**src/rtl/sisc_ctrl_pkg.sv**
```systemverilog
// Shared SISC control encodings: FSM states, opcodes, addressing mode and mux codes.
package sisc_ctrl_pkg;

  typedef enum logic [2:0] {
    S_START, S_FETCH, S_DECODE, S_EXECUTE, S_MEM, S_WB, S_HALT, S_FAULT
  } state_t;

  localparam int OP_NOOP = 0;
  localparam int OP_LOD  = 1;
  localparam int OP_STR  = 2;
  localparam int OP_BRA  = 4;
  localparam int OP_BRR  = 5;
  localparam int OP_BNE  = 6;
  localparam int OP_BNR  = 7;
  localparam int OP_ALU  = 8;
  localparam int OP_HLT  = 15;

  localparam int AM_IMM = 8;

  localparam logic [1:0] ALU_REG  = 2'b00;
  localparam logic [1:0] ALU_IMM  = 2'b01;
  localparam logic [1:0] ALU_AREG = 2'b10;
  localparam logic [1:0] ALU_AIMM = 2'b11;

  localparam logic [1:0] WB_ALU = 2'b00;
  localparam logic [1:0] WB_MEM = 2'b01;

endpackage

```
**src/rtl/sisc_br_eval.sv**
```systemverilog
// Branch condition evaluation: taken flag and absolute/relative target select.
module sisc_br_eval
  import sisc_ctrl_pkg::*;
#(
  parameter int OPC_W = 4,
  parameter int MM_W  = 4
) (
  input  logic [OPC_W-1:0] opcode,
  input  logic [MM_W-1:0]  mm,
  input  logic [MM_W-1:0]  stat,
  output logic             taken,
  output logic             br_abs
);

  logic hit, is_pos, is_neg;

  assign hit    = |(stat & mm);
  assign is_pos = (opcode == OPC_W'(OP_BRA)) || (opcode == OPC_W'(OP_BRR));
  assign is_neg = (opcode == OPC_W'(OP_BNE)) || (opcode == OPC_W'(OP_BNR));
  assign taken  = (is_pos & hit) | (is_neg & ~hit);
  assign br_abs = (opcode == OPC_W'(OP_BRA)) || (opcode == OPC_W'(OP_BNE));

endmodule

```
**src/rtl/sisc_ctrl_hs.sv**
```systemverilog
// SISC multi-cycle control FSM with req/ack memory handshakes, bus timeout, HALT and FAULT.
// Optional perf counters (cyc_cnt/ins_cnt) are built when SISC_PERF_EN is defined.
module sisc_ctrl_hs
  import sisc_ctrl_pkg::*;
#(
  parameter int OPC_W   = 4,
  parameter int MM_W    = 4,
  parameter int TIMEOUT = 15,
  parameter int CNT_W   = 32
) (
  input  logic             clk,
  input  logic             rst_f,
  input  logic [OPC_W-1:0] opcode,
  input  logic [MM_W-1:0]  mm,
  input  logic [MM_W-1:0]  stat,
  input  logic             im_ack,
  input  logic             dm_ack,
  output logic             im_req,
  output logic             dm_req,
  output logic             dm_we,
  output logic             ir_load,
  output logic             pc_write,
  output logic             pc_sel,
  output logic             br_sel,
  output logic             pc_rst,
  output logic             rb_sel,
  output logic [1:0]       alu_op,
  output logic [1:0]       wb_sel,
  output logic             rf_we,
  output logic             halted,
  output logic             fault,
  output logic [CNT_W-1:0] cyc_cnt,
  output logic [CNT_W-1:0] ins_cnt
);

  localparam int WT_W = (TIMEOUT < 2) ? 1 : $clog2(TIMEOUT + 1);

  state_t          state, nxt;
  logic [WT_W-1:0] wait_cnt;
  logic            taken, br_abs;
  logic            is_lod, is_str, is_alu, is_br, is_noop, is_hlt, is_imm;
  logic            waiting, expire;

  sisc_br_eval #(.OPC_W(OPC_W), .MM_W(MM_W)) u_br (
    .opcode (opcode),
    .mm     (mm),
    .stat   (stat),
    .taken  (taken),
    .br_abs (br_abs)
  );

  assign is_lod  = (opcode == OPC_W'(OP_LOD));
  assign is_str  = (opcode == OPC_W'(OP_STR));
  assign is_alu  = (opcode == OPC_W'(OP_ALU));
  assign is_noop = (opcode == OPC_W'(OP_NOOP));
  assign is_hlt  = (opcode == OPC_W'(OP_HLT));
  assign is_br   = (opcode >= OPC_W'(OP_BRA)) && (opcode <= OPC_W'(OP_BNR));
  assign is_imm  = (mm == MM_W'(AM_IMM));

  // Expiry is the TIMEOUT-th un-acked wait cycle; an ack in that cycle still proceeds.
  assign waiting = ((state == S_FETCH) && !im_ack) || ((state == S_MEM) && !dm_ack);
  assign expire  = (TIMEOUT != 0) && waiting && (wait_cnt == WT_W'(TIMEOUT - 1));

  always_comb begin
    nxt      = state;
    im_req   = 1'b0;
    dm_req   = 1'b0;
    dm_we    = 1'b0;
    ir_load  = 1'b0;
    pc_write = 1'b0;
    pc_sel   = 1'b0;
    br_sel   = 1'b0;
    pc_rst   = 1'b0;
    rb_sel   = 1'b0;
    alu_op   = ALU_REG;
    wb_sel   = WB_ALU;
    rf_we    = 1'b0;
    halted   = 1'b0;
    fault    = 1'b0;
    case (state)
      S_START: begin
        pc_rst = 1'b1;
        nxt    = S_FETCH;
      end
      S_FETCH: begin
        im_req = 1'b1;
        if (im_ack) begin
          ir_load  = 1'b1;
          pc_write = 1'b1;
          nxt      = S_DECODE;
        end else if (expire) begin
          nxt = S_FAULT;
        end
      end
      S_DECODE: begin
        if (is_br) begin
          pc_write = taken;
          pc_sel   = taken;
          br_sel   = taken & br_abs;
          nxt      = S_FETCH;
        end else if (is_noop) begin
          nxt = S_FETCH;
        end else if (is_hlt) begin
          nxt = S_HALT;
        end else if (is_lod || is_str || is_alu) begin
          rb_sel = is_str;
          nxt    = S_EXECUTE;
        end else begin
          nxt = S_FAULT;
        end
      end
      S_EXECUTE: begin
        alu_op = is_alu ? (is_imm ? ALU_IMM : ALU_REG) : (is_imm ? ALU_AIMM : ALU_AREG);
        rb_sel = is_str;
        nxt    = is_alu ? S_WB : S_MEM;
      end
      S_MEM: begin
        // Store data on read port B stays selected for the whole write handshake.
        dm_req = 1'b1;
        dm_we  = is_str;
        rb_sel = is_str;
        if (dm_ack)      nxt = is_str ? S_FETCH : S_WB;
        else if (expire) nxt = S_FAULT;
      end
      S_WB: begin
        rf_we  = 1'b1;
        wb_sel = is_lod ? WB_MEM : WB_ALU;
        nxt    = S_FETCH;
      end
      S_HALT:  halted = 1'b1;
      S_FAULT: fault  = 1'b1;
      default: nxt = S_FAULT;
    endcase
  end

  always_ff @(posedge clk or posedge rst_f) begin
    if (rst_f) begin
      state    <= S_START;
      wait_cnt <= '0;
    end else begin
      state    <= nxt;
      wait_cnt <= (waiting && (nxt == state)) ? wait_cnt + 1'b1 : '0;
    end
  end

`ifdef SISC_PERF_EN
  logic             retire, active;
  logic [CNT_W-1:0] cyc_q, ins_q;

  assign active = (state != S_START) && (state != S_HALT) && (state != S_FAULT);
  assign retire = (state == S_WB) ||
                  ((state == S_MEM) && dm_ack && is_str) ||
                  ((state == S_DECODE) && (is_br || is_noop));

  always_ff @(posedge clk or posedge rst_f) begin
    if (rst_f) begin
      cyc_q <= '0;
      ins_q <= '0;
    end else begin
      if (active) cyc_q <= cyc_q + 1'b1;
      if (retire) ins_q <= ins_q + 1'b1;
    end
  end

  assign cyc_cnt = cyc_q;
  assign ins_cnt = ins_q;
`else
  assign cyc_cnt = '0;
  assign ins_cnt = '0;
`endif

endmodule

```
**config.mk**
```make
export PLATFORM = asap7
export DESIGN_NAME = sisc_ctrl_hs
export DESIGN_NICKNAME = d
export VERILOG_FILES = /design/src/rtl/sisc_ctrl_pkg.sv /design/src/rtl/sisc_br_eval.sv /design/src/rtl/sisc_ctrl_hs.sv
export SDC_FILE = /design/constraint.sdc
export NUM_CORES = 1
export LEC_CHECK = 0
export ABC_AREA = 0
export BUFFER_PORTS_ARGS = -buffer_cell BUFx2_ASAP7_75t_R
export CAP_MARGIN = 15
export CELL_PAD_IN_SITES_DETAIL_PLACEMENT = 1
export CELL_PAD_IN_SITES_GLOBAL_PLACEMENT = 2
export CORE_UTILIZATION = 19
export CORNER = BC
export CTS_CLUSTER_SIZE = 30
export DETAILED_ROUTE_END_ITERATION = 6
export PLACE_DENSITY = 0.9
export SLEW_MARGIN = 25
export SYNTH_ARGS = -nofsm -noshare
export SYNTH_HDL_FRONTEND = slang
export SYNTH_HIERARCHICAL = 1
export SYNTH_MINIMUM_KEEP_SIZE = 0
export SYNTH_SLANG_ARGS = --single-unit
```
**constraint.sdc**
```tcl
# times in ps, capacitances in fF
create_clock -name clk -period 145 [get_ports clk]
set_input_delay 29 -clock clk [delete_from_list [all_inputs] [get_ports clk]]
set_output_delay 29 -clock clk [all_outputs]
set_load 5 [all_outputs]
```
**asap7_excerpts/config.mk**
```make
# From asap7/config.mk (excerpt)
# The design's config.mk overrides what is set with ?=.
export DONT_USE_CELLS          = *x1p*_ASAP7* *xp*_ASAP7*
export DONT_USE_CELLS          += SDF* ICG*
export PLACE_DENSITY ?= 0.60
export MIN_ROUTING_LAYER       ?= M2
export MIN_CLK_ROUTING_LAYER   ?= M4
export MAX_ROUTING_LAYER       ?= M7
```
**asap7_excerpts/tech.lef**
```lef
# From asap7/lef/asap7_tech_1x_201209.lef (excerpt)
LAYER M2
  TYPE ROUTING ;
  DIRECTION HORIZONTAL ;
  WIDTH 0.018 ;
  PITCH 0.045 0.036 ;
END M2
LAYER M3
  TYPE ROUTING ;
  DIRECTION VERTICAL ;
  PITCH 0.036 ;
  WIDTH 0.018 ;
END M3
LAYER M4
  TYPE ROUTING ;
  DIRECTION HORIZONTAL ;
  PITCH 0.048 ;
  WIDTH 0.024 ;
END M4
LAYER M5
  TYPE ROUTING ;
  DIRECTION VERTICAL ;
  PITCH 0.048 ;
  WIDTH 0.024 ;
END M5
LAYER M6
  TYPE ROUTING ;
  DIRECTION HORIZONTAL ;
  PITCH 0.064 ;
  WIDTH 0.032 ;
END M6
LAYER M7
  TYPE ROUTING ;
  DIRECTION VERTICAL ;
  PITCH 0.064 ;
  WIDTH 0.032 ;
  TYPE ROUTING ;
  DIRECTION VERTICAL ;
END M7
# From asap7/lef/asap7sc7p5t_28_R_1x_220121a.lef (excerpt)
SITE asap7sc7p5t
  CLASS CORE ;
  SIZE 0.054 BY 0.270 ;
END asap7sc7p5t
```
**asap7_excerpts/setRC.tcl**
```tcl
# From asap7/setRC.tcl (excerpt)
# kohm/um and fF/um, for estimates until the routed wires are extracted.
set_layer_rc -layer M2 -resistance 4.62311E-02 -capacitance 1.84542E-01
set_layer_rc -layer M3 -resistance 3.63251E-02 -capacitance 1.53955E-01
set_layer_rc -layer M4 -resistance 2.03083E-02 -capacitance 1.89434E-01
set_layer_rc -layer M5 -resistance 1.93005E-02 -capacitance 1.71593E-01
set_layer_rc -layer M6 -resistance 1.18619E-02 -capacitance 1.76146E-01
set_layer_rc -layer M7 -resistance 1.25311E-02 -capacitance 1.47030E-01
set_wire_rc -signal -resistance 3.23151E-02 -capacitance 1.73323E-01
set_wire_rc -clock -resistance 5.13971E-02 -capacitance 1.44549E-01
```
**asap7_excerpts/cells.lib**
```liberty
/* Excerpt of the cell library that the flow read, with its values unchanged. It holds, for a
   selection of cell families, the type with the most instances after synthesis of run 1. Some cells
   of the worst setup path after layout of run 1 are included. Delay tables are given for some arcs
   of that path, cut to the rows and columns near its slews and loads. Further tables are examples,
   with their first few index points only. All files have the units and conditions of the first.
   Other cells, attributes and tables are omitted. */
/* asap7/lib/NLDM/asap7sc7p5t_INVBUF_RVT_FF_nldm_220122.lib.gz */
library (asap7sc7p5t_INVBUF_RVT_FF_nldm_211120) {
  delay_model : table_lookup;
  capacitive_load_unit (1,ff);
  leakage_power_unit : "1pW";
  time_unit : "1ps";
  voltage_unit : "1V";
  nom_temperature : 0;
  nom_voltage : 0.77;
  operating_conditions (PVT_0P77V_0C) {
    process : 1;
    temperature : 0;
    voltage : 0.77;
  }
  lu_table_template (delay_template_7x7_x1) {
    variable_1 : input_net_transition;
    variable_2 : total_output_net_capacitance;
  }
  power_lut_template (power_template_7x7_x1) {
    variable_1 : input_transition_time;
    variable_2 : total_output_net_capacitance;
  }
  cell (BUFx2_ASAP7_75t_R) {
    area : 0.0729;
    leakage_power () {
      value : 86.9786;
    }
    pin (Y) {
      direction : output;
      function : "A";
      internal_power () {
        related_pin : "A";
        rise_power (power_template_7x7_x1) {
          index_1 ("5, 10");
          index_2 ("1.44, 2.88, 5.76");
          values ( \
            "0.225307, 0.235589, 0.246502", \
            "0.218563, 0.227516, 0.237905" \
          );
        }
      }
    }
    pin (A) {
      direction : input;
      capacitance : 0.577042;
    }
  }
  cell (BUFx3_ASAP7_75t_R) {
    area : 0.08748;
    pin (Y) {
      direction : output;
      function : "A";
      timing () {
        related_pin : "A";
        timing_sense : positive_unate;
        timing_type : combinational;
        cell_rise (delay_template_7x7_x1) {
          index_1 ("10, 20");
          index_2 ("1.44, 2.88");
          values ( \
            "13.1278, 14.7776", \
            "15.8255, 17.495" \
          );
        }
      }
    }
    pin (A) {
      direction : input;
      capacitance : 0.693513;
    }
  }
  cell (BUFx6f_ASAP7_75t_R) {
    area : 0.1458;
    pin (Y) {
      direction : output;
      function : "A";
      timing () {
        related_pin : "A";
        timing_sense : positive_unate;
        timing_type : combinational;
        cell_rise (delay_template_7x7_x1) {
          index_1 ("5, 10");
          index_2 ("2.88, 5.76, 11.52");
          values ( \
            "11.1796, 12.8783, 15.8158", \
            "12.7552, 14.4453, 17.3573" \
          );
        }
      }
    }
    pin (A) {
      direction : input;
      capacitance : 1.33316;
    }
  }
  cell (INVx1_ASAP7_75t_R) {
    area : 0.04374;
    leakage_power () {
      value : 32.6162;
    }
    pin (Y) {
      direction : output;
      function : "!A";
    }
    pin (A) {
      direction : input;
      capacitance : 0.683716;
    }
  }
  cell (INVx2_ASAP7_75t_R) {
    area : 0.05832;
    pin (Y) {
      direction : output;
      function : "!A";
      timing () {
        related_pin : "A";
        timing_sense : negative_unate;
        timing_type : combinational;
        cell_rise (delay_template_7x7_x1) {
          index_1 ("10, 20, 40");
          index_2 ("1.44, 2.88, 5.76, 11.52");
          values ( \
            "6.27745, 8.52927, 12.3304, 19.9639", \
            "8.25895, 11.2629, 15.8389, 23.4689", \
            "10.978, 14.9511, 21.1601, 30.3434" \
          );
        }
      }
    }
    pin (A) {
      direction : input;
      capacitance : 1.32045;
    }
  }
}
/* asap7/lib/NLDM/asap7sc7p5t_SIMPLE_RVT_FF_nldm_211120.lib.gz */
library (asap7sc7p5t_SIMPLE_RVT_FF_nldm_250407) {
  lu_table_template (delay_template_7x7) {
    variable_1 : input_net_transition;
    variable_2 : total_output_net_capacitance;
  }
  cell (AND3x1_ASAP7_75t_R) {
    area : 0.08748;
    cell_leakage_power : 64.4823;
    leakage_power () {
      value : 64.4823;
    }
    pin (Y) {
      direction : output;
      function : "(A * B * C)";
      timing () {
        related_pin : "B";
        timing_sense : positive_unate;
        timing_type : combinational;
        cell_rise (delay_template_7x7) {
          index_1 ("20, 40, 80");
          index_2 ("1.44, 2.88");
          values ( \
            "22.1907, 26.653", \
            "24.9614, 29.5257", \
            "28.9676, 33.5729" \
          );
        }
      }
    }
    pin (A) {
      direction : input;
      capacitance : 0.653322;
    }
    pin (B) {
      direction : input;
      capacitance : 0.612447;
    }
    pin (C) {
      direction : input;
      capacitance : 0.645417;
    }
  }
}
/* asap7/lib/NLDM/asap7sc7p5t_SEQ_RVT_FF_nldm_220123.lib */
library (asap7sc7p5t_SEQ_RVT_FF_nldm_220123) {
  lu_table_template (delay_template_7x7) {
    variable_1 : input_net_transition;
    variable_2 : total_output_net_capacitance;
  }
  cell (DFFASRHQNx1_ASAP7_75t_R) {
    area : 0.37908;
    pin (QN) {
      direction : output;
      function : "IQN";
      timing () {
        related_pin : "CLK";
        timing_sense : non_unate;
        timing_type : rising_edge;
        cell_fall (delay_template_7x7) {
          index_1 ("10, 20");
          index_2 ("2.88, 5.76");
          values ( \
            "48.2945, 57.9249", \
            "51.0991, 60.73" \
          );
        }
      }
    }
    pin (CLK) {
      direction : input;
      capacitance : 0.503152;
    }
    pin (D) {
      direction : input;
      capacitance : 0.623429;
    }
    pin (RESETN) {
      direction : input;
      capacitance : 0.802909;
    }
    pin (SETN) {
      direction : input;
      capacitance : 1.16446;
    }
    ff (IQN,IQNN) {
      clear : "!SETN";
      clocked_on : "CLK";
      next_state : "!D";
      preset : "!RESETN";
    }
  }
}
```
# After elaboration in Yosys (flattened, before gate mapping)
# Cells that the tools add are included.
[classes]
addsub = 1
magnitude_cmp = 2
n_eq_ne = 18
muxes = 36
bitwise_logic = 6
reduce_logical = 18
[op_table]
columns = ["operator", "count"]
rows = [
  ["$mux W3", 8],
  ["$mux W1", 22],
  ["$eq A4 B3 Y1 const B", 4],
  ["$eq A4 B4 Y1 const B", 4],
  ["$pmux W3 S5", 1],
  ["$eq A3 B3 Y1 const B", 4],
  ["$eq A3 B2 Y1 const B", 2],
  ["$logic_or A1 B1 Y1", 6],
  ["$logic_and A1 B1 Y1", 5],
  ["$add A4 B1 Y4 const B", 1],
  ["$and A4 B4 Y4", 1],
  ["$eq A4 B1 Y1 const B", 1],
  ["$eq A4 B2 Y1 const B", 1],
  ["$ge A4 B3 Y1 const B", 1],
  ["$le A4 B3 Y1 const B", 1],
  ["$logic_not A4 Y1", 1],
  ["$mux W2", 2],
  ["$mux W4", 1],
  ["$pmux W1 S2", 2],
  ["$reduce_or A2 Y1", 2],
  ["$reduce_or A4 Y1", 1],
  ["$and A1 B1 Y1", 3],
  ["$eq A3 B1 Y1 const B", 1],
  ["$eq A3 B3 Y1", 1],
  ["4 further kinds", 5],
]
[totals]
regBits = 7
wordCells = 83

# Longest topological paths before layout
# Gate-level depths: netlist of run 1.
[logic_depth]
depth_word = 11
depth_mapped = 5
mapped_depth_nobuf = 5

# Modules after synthesis
# Netlist of run 1, hierarchy kept.
[modules_own_cells]
columns = ["module", "n_inst", "cells_each", "area_each_um2"]
rows = [
  ["sisc_ctrl_hs", 1, 147, 14.420],
  ["sisc_br_eval", 1, 8, 0.787],
]

# Worst setup path after synthesis of run 1
# No wires, ideal clock.
[synth_timing]
path_type = "in2out"
start = "in stat[1]"
end = "out pc_write"
t_arrival_ps = 147.0
t_required_ps = 116.0
slack_ps = -31.0
path_stages = 5
cell_sequence = "AO22x2 OR3x1 AND4x2 AND5x2 AO21x1"
[synth_between]
elab_chain_cells = 7
elab_cells_between_ends = 8
[synth_rtl]
columns = ["element", "line", "rtl"]
rows = [
  ["start: declaration", "sisc_ctrl_hs.sv:15", "input logic [MM_W-1:0] stat,"],
  ["$and A4 B4 Y4 (*)", "sisc_br_eval.sv:17", "assign hit = |(stat & mm);"],
  ["$reduce_or A4 Y1 (*)", "sisc_br_eval.sv:17", ""],
  ["$not A1 Y1", "sisc_br_eval.sv:20", "assign taken = (is_pos & hit) | (is_neg & ~hit);"],
  ["$and A1 B1 Y1", "sisc_br_eval.sv:20", ""],
  ["$or A1 B1 Y1 (*)", "sisc_br_eval.sv:20", ""],
  ["net taken", "sisc_ctrl_hs.sv:40", "logic taken, br_abs;"],
  ["$mux W1 (*)", "sisc_ctrl_hs.sv:96", "if (is_br) begin"],
  ["$pmux W1 S2 (*)", "sisc_ctrl_hs.sv:80", "case (state)"],
  ["end: declaration", "sisc_ctrl_hs.sv:22", "output logic pc_write,"],
]
# Mark *: on every way through the listed nets, which the timed path passes. The rest lies on a longest branch.

# Final worst setup path of run 1
[layout_timing]
start = "reg state[2]"
end = "out dm_we"
[layout_between]
elab_chain_cells = 2
[layout_rtl]
columns = ["element", "line", "rtl"]
rows = [
  ["start: declaration", "sisc_ctrl_hs.sv:38", "state_t state, nxt;"],
  ["start signal: assignment", "sisc_ctrl_hs.sv:141", "state <= nxt;"],
  ["$eq A3 B3 Y1", "sisc_ctrl_hs.sv:80", ""],
  ["$mux W1", "sisc_ctrl_hs.sv:80", ""],
  ["end: declaration", "sisc_ctrl_hs.sv:20", "output logic dm_we,"],
]
# Every way passes these cells.

# Use of the excerpt's cells after synthesis of run 1
[synth_cell_usage]
columns = ["cell", "count", "area_um2"]
rows = [
  ["BUFx2", 66, 4.811],
  ["INVx1", 14, 0.612],
  ["AND3x1", 11, 0.962],
  ["DFFASRHQNx1", 7, 2.654],
  ["BUFx6f", 3, 0.437],
  ["INVx2", 2, 0.117],
  ["BUFx3", 1, 0.087],
  ["types not in the excerpt (24)", 51, 5.526],
  ["total", 155, 15.207],
]

# Slew, load and delay along the final worst setup path of run 1
# Loads are pin plus wire capacitance. Wire resistance can move a delay away from a plain table lookup.
[layout_path_start]
path_type = "reg2out"
launch_clock_arrival_ps = 27.7
[layout_arcs]
columns = ["cell", "pins", "edges", "input_wire_delay_ps", "input_slew_ps", "fanout", "output_load_fF", "arc_delay_ps"]
rows = [
  ["DFFASRHQNx1", "CLK -> QN", "rise -> fall", 0.0, 11.1, 4, 4.33, 53.2],
  ["INVx2", "A -> Y", "fall -> rise", 0.3, 35.6, 5, 4.16, 16.6],
  ["AND3x1", "B -> Y", "rise -> rise", 0.2, 21.5, 2, 1.56, 22.7],
  ["BUFx3", "A -> Y", "rise -> rise", 0.1, 14.2, 3, 2.61, 15.5],
  ["AND2x4", "A -> Y", "rise -> rise", 0.1, 8.7, 1, 1.38, 13.6],
  ["BUFx6f", "A -> Y", "rise -> rise", 0.1, 6.4, 1, 5.20, 12.7],
]
[layout_capture]
t_arrival_ps = 163.6
t_required_ps = 116.0
slack_ps = -47.6

==> results of run 1 <==
## Yosys cell counts (all sizes together)
cell        n
OR3         4
OR2         1
OA21        1
OAI21       4
AO21        8
XOR2        1
TIELO       1
DFFASRHQN   7
OA211       1
XNOR2       1
AND5        3
AND4        3
BUF        70
TIEHI       1
NAND2       1
AND3       12
AO221       4
NOR2        2
AND2        6
OR4         5
AO22        2
INV        17
## layer usage
layer | vias up | GRT usage (%) | part of all wire, %
M7 | - | 0 | 0
M6 | 0 | 0 | 0
M5 | 0 | 2.80 | 9.4
M4 | 50 | 2.89 | 15
M3 | 109 | 7.26 | 43
M2 | 627 | 6.60 | 32
M1 | 495 | - | -
## worst reg2reg max path: cells and delay by family (launching register included)
kind | cells | stage delay [ps]
flops | 1 | 53
buf+inv | 3 | 47
simple gates | 2 | 49
compound gates | 1 | 20
## power breakdown
part           switching (µW)  total, µW  leakage, µW  internal (µW)
Clock                    28.3       64.7     0.000174           36.3
Combinational             336        670       0.0111            333
Sequential               22.2        114     0.000755           91.3
Total                     387        848       0.0120            461
## final timing paths
| path | startpoint | to | slack (ps) | cells after the start |
|---|---|---|---|---|
| worst min register to register | wait_cnt[0] | wait_cnt[0] | 67 | 2 |
| worst max register to register | state[2] | wait_cnt[2] | -37 | 6 |
| worst min-delay path | rst_f | wait_cnt[1] | 7 | 2 |
| min in group clk | im_ack | state[1] | 32 | 3 |
| max in group asynchronous | rst_f | state[2] | 129 | 2 |
| worst max-delay path | state[2] | dm_we | -48 | 5 |
## registers in the layout, indices dropped and copies added (netlist names)
name      flops
state         3
wait_cnt      4
## logic make-up (layout without fill, tap and decap cells)
family,after synthesis,in the layout,synth area share (%)
AOI/OAI and AO/OA,20,20,15.0
xor gates and xnor gates,2,2,2.11
DFF,7,7,17.4
and+or+nand+nor,37,37,24.4
buffers and inverters,87,77,40.5
other,2,72,0.575
## area by class of cell
type / instances / area [µm²] / area share, %
Clock buffer: 4 / 0.292 / 1.35
Multi-Input combinational cell: 59 / 7.01 / 32.4
Inverter: 17 / 0.846 / 3.90
Sequential cell: 7 / 2.65 / 12.2
Timing Repair Buffer: 56 / 5.85 / 27.0
Tie cell: 72 / 3.15 / 14.5
Tap cell: 64 / 1.87 / 8.61
## what timing repair did
item / CTS / global route
gates resized for setup: 48 / 0
endpoints found under the setup margin: 22 / 22
setup buffers: 2 / 1
gates cloned: 0 / 0
pin swaps: 14 / 1
## stage by stage
step	setup slack (ps)	TNS, ps	power, µW	hold WS [ps]	utilization [%]
final	-47.6	-745	848	6.93	28.1
after global routing	-52.0	-825	876	8.95	28.1
after CTS	-47.5	-741	843	7.99	28.0
after detailed placement	-41.9	-345	694	37.5	25.8
after global placement	-40.6	-337	688	37.6	25.8
after floorplan	-20.9	-79.8	584	26.4	-
==> flow_summary.toml, run 1 <==
[run_status]
status = "complete, but fails checks"
violations = "setup timing"

[hold_path]
hp-class = "input port to asynchronous set/reset pin"

[worst_setup_path]
crit_path_end_kind = "output pin"
path_delay_family = "flip-flops"
startpoint_type = "register"
critical_path.max_stage_delay_ps = 53
path_cells = "INVx2, AND3x1, BUFx3, AND2x4, BUFx6f"
worst-path-buf-inv = 3
worstPathMaxFanout = 5
cp_slowest_cell = "DFFASRHQNx1"
cp.required_ps = 116
crit_arrival_ps = 164
path_class = "register to output pin"

[clock_network]
clk_pin_slew_ps = 11
clock_path_buffers = 2
htreeDepth = 1
cts_num_sinks = 7
cts_tree = "built"
ctsHoldBuffers = 0
cts-root-buf = "BUFx2"
cts_buffers = 3
clk_latency_ps = 28

[global_routing]
grt_max_degree = 8
grt_first_pass_wirelength_um = 615
grt_pass1_vias = 1433
grt-ovfl-total = 0
grt_usage_pct = 3.94

[job]
max_cap_violations = 0

[layout]
final_cell_mix = "65 x TIELOx1, 25 x BUFx3, 18 x BUFx6f"
syn2layout_area_growth_pct = 42.5
stdcell_count = 279
drive_gt1_share_pct = 39.1
fin_nets = 232
fin_area_um2 = 21.7
antennaDiodeCount = 0
layout_commonest_cell = "TIELOx1"
nFillCells = 505

[timing]
setup_viol = 22
worst_slew_pin_slew_ps = 39.8
fin_crit_sh_pct = 133
timing.fmax_ghz = 5.19
fin_crit_ps = 193
fin_ws_ps = -47.6
finalMaxSlewViolations = 0
finalHoldViolCount = 0
slew_headroom_pct = 87.6
fin_worst_skew_ps = 1.16
rsz0062_at_grt = "yes"

[synthesis]
ys_seq_area_share_pct = 17.4
ys_types = 31
syn_inst = 155
synth_area_leaders = "BUFx2 32%, DFFASRHQNx1 17%, AND3x1 6.3%"
yosysTopAreaCell = "BUFx2"
syn_area_um2 = 15.2
avgSynthCellArea_um2 = 0.0981
synth-seq-cells = 7
yosysTopAreaCellShare_pct = 31.6
ys_warn_count = 33

[routing]
drc = 0
postRouteAntennaNets = 0
m3_length_um = 168
wl_m4_um = 59
routed_wirelength_um = 392
wl_per_cell_um = 1.41
wl_m2_um = 127
vias_per_cell = 4.59
initialDrtViolationCount = 8
drt_pass1_iterations = 4
vias = 1281

[power_and_ir_drop]
p_leak_uw = 0.0120
p_per_area_nw_per_um2 = 39100
ir_drop_mv = 8.50

[placed_design]
place_area_um2 = 19.9
portBuffers = 30
dp.cells = 272
place.gp.congestion = 0.528
dp_hpwl_um = 351

[floorplanning]
die_height_um = 10.9
rows = 32
coreArea_um2 = 77.0
die_w_um = 10.9
initial_core_util_pct = 19.8
ioPinCount = 96
dieArea_um2 = 120
Note: power is estimated with default switching activity, not from simulation.
==> run 2, diff against run 1 <==
- CELL_PAD_IN_SITES_DETAIL_PLACEMENT: 1 -> 0
- CELL_PAD_IN_SITES_GLOBAL_PLACEMENT: 2 -> 1
- CORE_UTILIZATION: 19 -> 25
- PLACE_DENSITY: 0.9 -> 0.89
- clock period: 145 -> 165 ps (I/O delays scaled with it)
==> flow_summary.toml, run 2 (synthesized netlist as in run 1, its figures left out) <==
[clock_network]
cts_num_sinks = 7
clock_path_buffers = 2
clk_pin_slew_ps = 10
cts_buffers = 3
cts_tree = "built"
ctsHoldBuffers = 0
clk_latency_ps = 27
cts-root-buf = "BUFx2"
htreeDepth = 1

[routing]
routed_wirelength_um = 369
vias = 1303
vias_per_cell = 4.79
postRouteAntennaNets = 0
drt_pass1_iterations = 4
initialDrtViolationCount = 8
drc = 0
wl_per_cell_um = 1.36

[timing]
slew_headroom_pct = 85.2
finalHoldViolCount = 0
worst_slew_pin_slew_ps = 47.3
fin_crit_sh_pct = 118
timing.fmax_ghz = 5.14
fin_crit_ps = 195
finalMaxSlewViolations = 0
tns_ps = -400
fin_worst_skew_ps = 1.14
rsz0062_at_grt = "yes"
setup_viol = 21
fin_ws_ps = -29.7

[placed_design]
dp_hpwl_um = 313
place.gp.congestion = 0.539
portBuffers = 30
dp.cells = 259
place_area_um2 = 18.5

[global_routing]
grt_first_pass_wirelength_um = 565
grt_pass1_vias = 1379
grt_max_degree = 9
grt-ovfl-total = 0
grt_usage_pct = 4.55

[floorplanning]
coreArea_um2 = 58.4
die_height_um = 9.80
rows = 28
ioPinCount = 96
die_w_um = 9.80
dieArea_um2 = 96.0
initial_core_util_pct = 26.0

[layout]
final_cell_mix = "65 x TIELOx1, 28 x BUFx3, 19 x BUFx6f"
largest_reg_flops = 4
syn2layout_area_growth_pct = 40.2
fin_area_um2 = 21.3
fin_nets = 233
regMostFlops = "wait_cnt"
stdcell_count = 272
antennaDiodeCount = 0
layout_commonest_cell = "TIELOx1"
drive_gt1_share_pct = 39.4
reg_top3 = "wait_cnt (4), state (3)"

[power_and_ir_drop]
p_leak_uw = 0.0118
ir_drop_mv = 6.55
p_per_area_nw_per_um2 = 35100

[worst_setup_path]
cp.required_ps = 132
crit_path_frequent_cell = "BUFx6f"
crit_arrival_ps = 162
path_cells = "BUFx6f, AO22x2, OR3x1, AND4x2, AND5x2, AO21x2, BUFx6f"
cp_slowest_cell = "AND5x2"
path_class = "input port to output pin"
critical_path.max_stage_delay_ps = 33
startpoint_type = "input port"
worstPathMaxFanout = 3
crit_path_end_kind = "output pin"

[run_status]
status = "complete, but fails checks"
violations = "setup timing"

[hold_path]
hp-class = "input port to asynchronous set/reset pin"

[job]
max_cap_violations = 0
-- run 2: changes by cell type in the layout (fill, tap and decap cells not counted), sizes merged --
cell | before | now
BUF | 60 | 61
-- run 2: stage by stage --
| stage | worst slack, ps | util [%] | total power, µW | hold slack, ps |
|---|---|---|---|---|
| detailed placement | -28.5 | 31.7 | 556 | 41.6 |
| CTS | -29.4 | 34.8 | 686 | 11.9 |
| finish | -29.7 | 36.5 | 749 | 11.4 |
| floorplan | -8.92 | - | 491 | 30.4 |
| global placement | -27.7 | 31.7 | 553 | 41.6 |
| global route | -33.9 | 36.5 | 772 | 12.5 |
-- run 2: critical path: cells and delay by family --
| family | cells | cell delay, ps |
|---|---|---|
| simple gates | 3 | 71 |
| buf+inv | 2 | 22 |
| compound gates | 2 | 33 |
-- run 2: worst paths after layout --
path	cells past startpoint	endpoint	slack, ps	from
min in group clk	3	state[1]	38	im_ack
worst max-delay path	7	pc_write	-30	mm[1]
worst min-delay path	2	wait_cnt[0]	11	rst_f
max in group asynchronous	2	state[0]	144	rst_f
worst min register to register	2	wait_cnt[2]	57	wait_cnt[2]
worst max register to register	7	wait_cnt[2]	-20	state[2]
-- run 2: timing repair --
item	in CTS	in global routing
setup buffers	3	6
pin swaps	12	4
endpoints found under the setup margin	16	17
resized for setup	48	11
endpoints found under the hold margin	0	0
-- run 2: power by group --
group	leakage [µW]	internal [µW]	switching, µW
clock	0.000174	31.9	22.7
combinational	0.0109	300	286
sequential	0.000755	80.3	27.7
total	0.0118	412	337
-- run 2: cell type report --
cell class	instances	area, µm²
fill	295	37.1
multi-input combinational	59	6.74
timing repair buffer	57	6.04
tie	72	3.15
sequential	7	2.65
tap	56	1.63
inverter	17	0.816
clock buffer	4	0.292
-- run 2: metal layers --
metal  up-vias  global-route usage, %  routed length [µm]
M1         497                      -                   -
M2         619                   7.79                 112
M3         130                   8.08                 157
M4          57                   3.10                  62
M5           0                   3.71                  37
M6           0                      0                   0
M7           -                      0                   0
==> run 3, diff against run 2 <==
- PLACE_DENSITY: 0.89 -> 0.88
- SYNTH_HIERARCHICAL: 1 -> not set
- SYNTH_MINIMUM_KEEP_SIZE: 0 -> not set
==> flow_summary.toml, run 3 <==
[run_status]
status = "complete, but fails checks"
violations = "setup timing"

[layout]
fin_area_um2 = 20.4
drive_gt1_share_pct = 36.6
fin_nets = 222
stdcell_count = 261
antennaDiodeCount = 0
syn2layout_area_growth_pct = 31.8
final_cell_mix = "65 x TIELOx1, 22 x BUFx3, 19 x BUFx2"
reg_top3 = "wait_cnt (4), state (3)"
regMostFlops = "wait_cnt"
largest_reg_flops = 4
layout_commonest_cell = "TIELOx1"

[worst_setup_path]
critical_path.max_stage_delay_ps = 57
cp_num_cells = 5
path_class = "register to output pin"
worstPathMaxFanout = 3
crit_path_end_kind = "output pin"
cp.required_ps = 132
worst-path-buf-inv = 2
path_cells = "INVx6, AND3x4, AND5x2, OR2x6, BUFx6f"
path_delay_family = "simple AND/OR/NAND/NOR gates"
r2r_cells = 6
crit_arrival_ps = 177
cp_slowest_cell = "DFFASRHQNx1"
startpoint_type = "register"

[synthesis]
ys_warn_count = 1
yosysTopAreaCell = "BUFx2"
ys_types = 32
synth-seq-cells = 7
yosysMostFrequentCell = "BUFx2"
synth_common_cells = "66 x BUFx2, 10 x INVx1, 8 x AND4x1"
ys_seq_area_share_pct = 17.1
synth_ff_type = "DFFASRHQNx1"
syn_area_um2 = 15.5
async_flop_share_pct = 100
avgSynthCellArea_um2 = 0.103
synth_area_leaders = "BUFx2 31%, DFFASRHQNx1 17%, AND4x1 5.3%"
yosysTopAreaCellShare_pct = 31.0
syn_inst = 151

[routing]
initialDrtViolationCount = 9
vias = 1242
drt_pass1_iterations = 3
wl_per_cell_um = 1.34
postRouteAntennaNets = 0
drc = 0
routed_wirelength_um = 349
vias_per_cell = 4.76

[placed_design]
place.gp.congestion = 0.516
portBuffers = 30
place_area_um2 = 18.5
dp.cells = 251
dp_hpwl_um = 303

[clock_network]
ctsHoldBuffers = 0
clk_latency_ps = 27
cts_buffers = 3
clk_pin_slew_ps = 11
cts-root-buf = "BUFx2"
cts_num_sinks = 7
htreeDepth = 1
cts_tree = "built"
clock_path_buffers = 2

[timing]
fin_crit_sh_pct = 127
timing.fmax_ghz = 4.77
tns_ps = -517
finalHoldViolCount = 0
setup_viol = 17
fin_ws_ps = -44.6
fin_crit_ps = 210
rsz0062_at_grt = "yes"
finalMaxSlewViolations = 0
fin_worst_skew_ps = 1.14
slew_headroom_pct = 85.8
worst_slew_pin_slew_ps = 45.4

[floorplanning]
die_height_um = 9.87
dieArea_um2 = 97.5
initial_core_util_pct = 26.2
ioPinCount = 96
die_w_um = 9.87
coreArea_um2 = 59.2
rows = 28

[power_and_ir_drop]
ir_drop_mv = 6.42
p_per_area_nw_per_um2 = 38000
p_leak_uw = 0.0109

[global_routing]
grt_use_m4_pct = 2.44
grt-ovfl-total = 0
grt_max_degree = 8
grt_usage_pct = 4.38
grt.m3_usage_pct = 7.65
m2_usage_pct = 8.42
grt_first_pass_wirelength_um = 559
top_usage_layer = "M2"
grt_pass1_vias = 1339

[job]
max_cap_violations = 0

[hold_path]
hp-class = "input port to asynchronous set/reset pin"
## run 3: cell types whose count changed in the layout (fill, tap and decap cells not counted), sizes merged, moves of 2 or more
cell	change
AND2	-2
AO21	-3
NAND2	+2
OR2	+3
AO221	-3
INV	-4
AND4	+5
OAI21	+2
BUF	-6
AND3	-6
## run 3: where the power goes
group / switching [µW] / total, µW / leakage (µW) / internal (µW)
combinational: 319 / 617 / 0.00999 / 298
sequential: 24.3 / 104 / 0.000751 / 80.0
clock: 23.9 / 55.8 / 0.000174 / 31.9
total: 367 / 777 / 0.0109 / 410
## run 3: area by class of cell
class	count	area [µm²]
Fill cell	325	38.8
Multi-Input combinational cell	58	6.88
Timing Repair Buffer	51	5.06
Tie cell	72	3.15
Sequential cell	7	2.65
Tap cell	56	1.63
Inverter	13	0.758
Clock buffer	4	0.292
## run 3: timing repair
| item | 4_1_cts | 5_1_grt |
|---|---|---|
| setup endpoints to repair | 20 | 20 |
| resized for setup | 38 | 5 |
| pin swaps | 11 | 5 |
| setup buffers | 4 | 3 |
## run 3: worst paths after layout
check	from	to	slack, ps
setup / recovery	state[1]	pc_write	-45
hold / removal	rst_f	wait_cnt[2]	13
setup reg to reg	state[1]	state[0]	-5
hold reg to reg	wait_cnt[0]	wait_cnt[0]	61
max in group asynchronous	rst_f	wait_cnt[0]	143
min in group clk	dm_ack	state[2]	33
## run 3: worst reg2reg max path, delay by kind of cell (launching register included)
kind                   cells  stage delay, ps
flip-flops                 1              57
buffers and inverters      3              56
AO/OA/AOI/OAI              2              28
AND/OR/NAND/NOR            1              16
## run 3: logic make-up (layout without fill, tap and decap cells)
kind of cell / Yosys count / after routing / share of synthesized area, %
buffers and inverters: 84 / 68 / 39.9
AOI/OAI and AO/OA: 18 / 18 / 13.6
xor gates and xnor gates: 2 / 2 / 2.07
other: 2 / 72 / 0.564
and+or+nand+nor: 38 / 38 / 26.7
DFF: 7 / 7 / 17.1
## run 3: stage by stage
step | hold WS (ps) | setup slack, ps | util (%) | power (µW)
global placement | 41.6 | -19.2 | 31.3 | 619
global route | 14.2 | -49.6 | 34.5 | 806
CTS | 13.8 | -43.9 | 33.8 | 750
detailed placement | 41.4 | -20.0 | 31.3 | 624
finish | 12.9 | -44.6 | 34.5 | 777
floorplan | 30.4 | -10.8 | - | 540
## run 3: per-layer routing
metal / part of all wire, % / wire [µm]
M2: 32 / 112
M3: 44 / 152
M4: 13 / 46
M5: 11 / 37
M6: 0 / 0
M7: 0 / 0
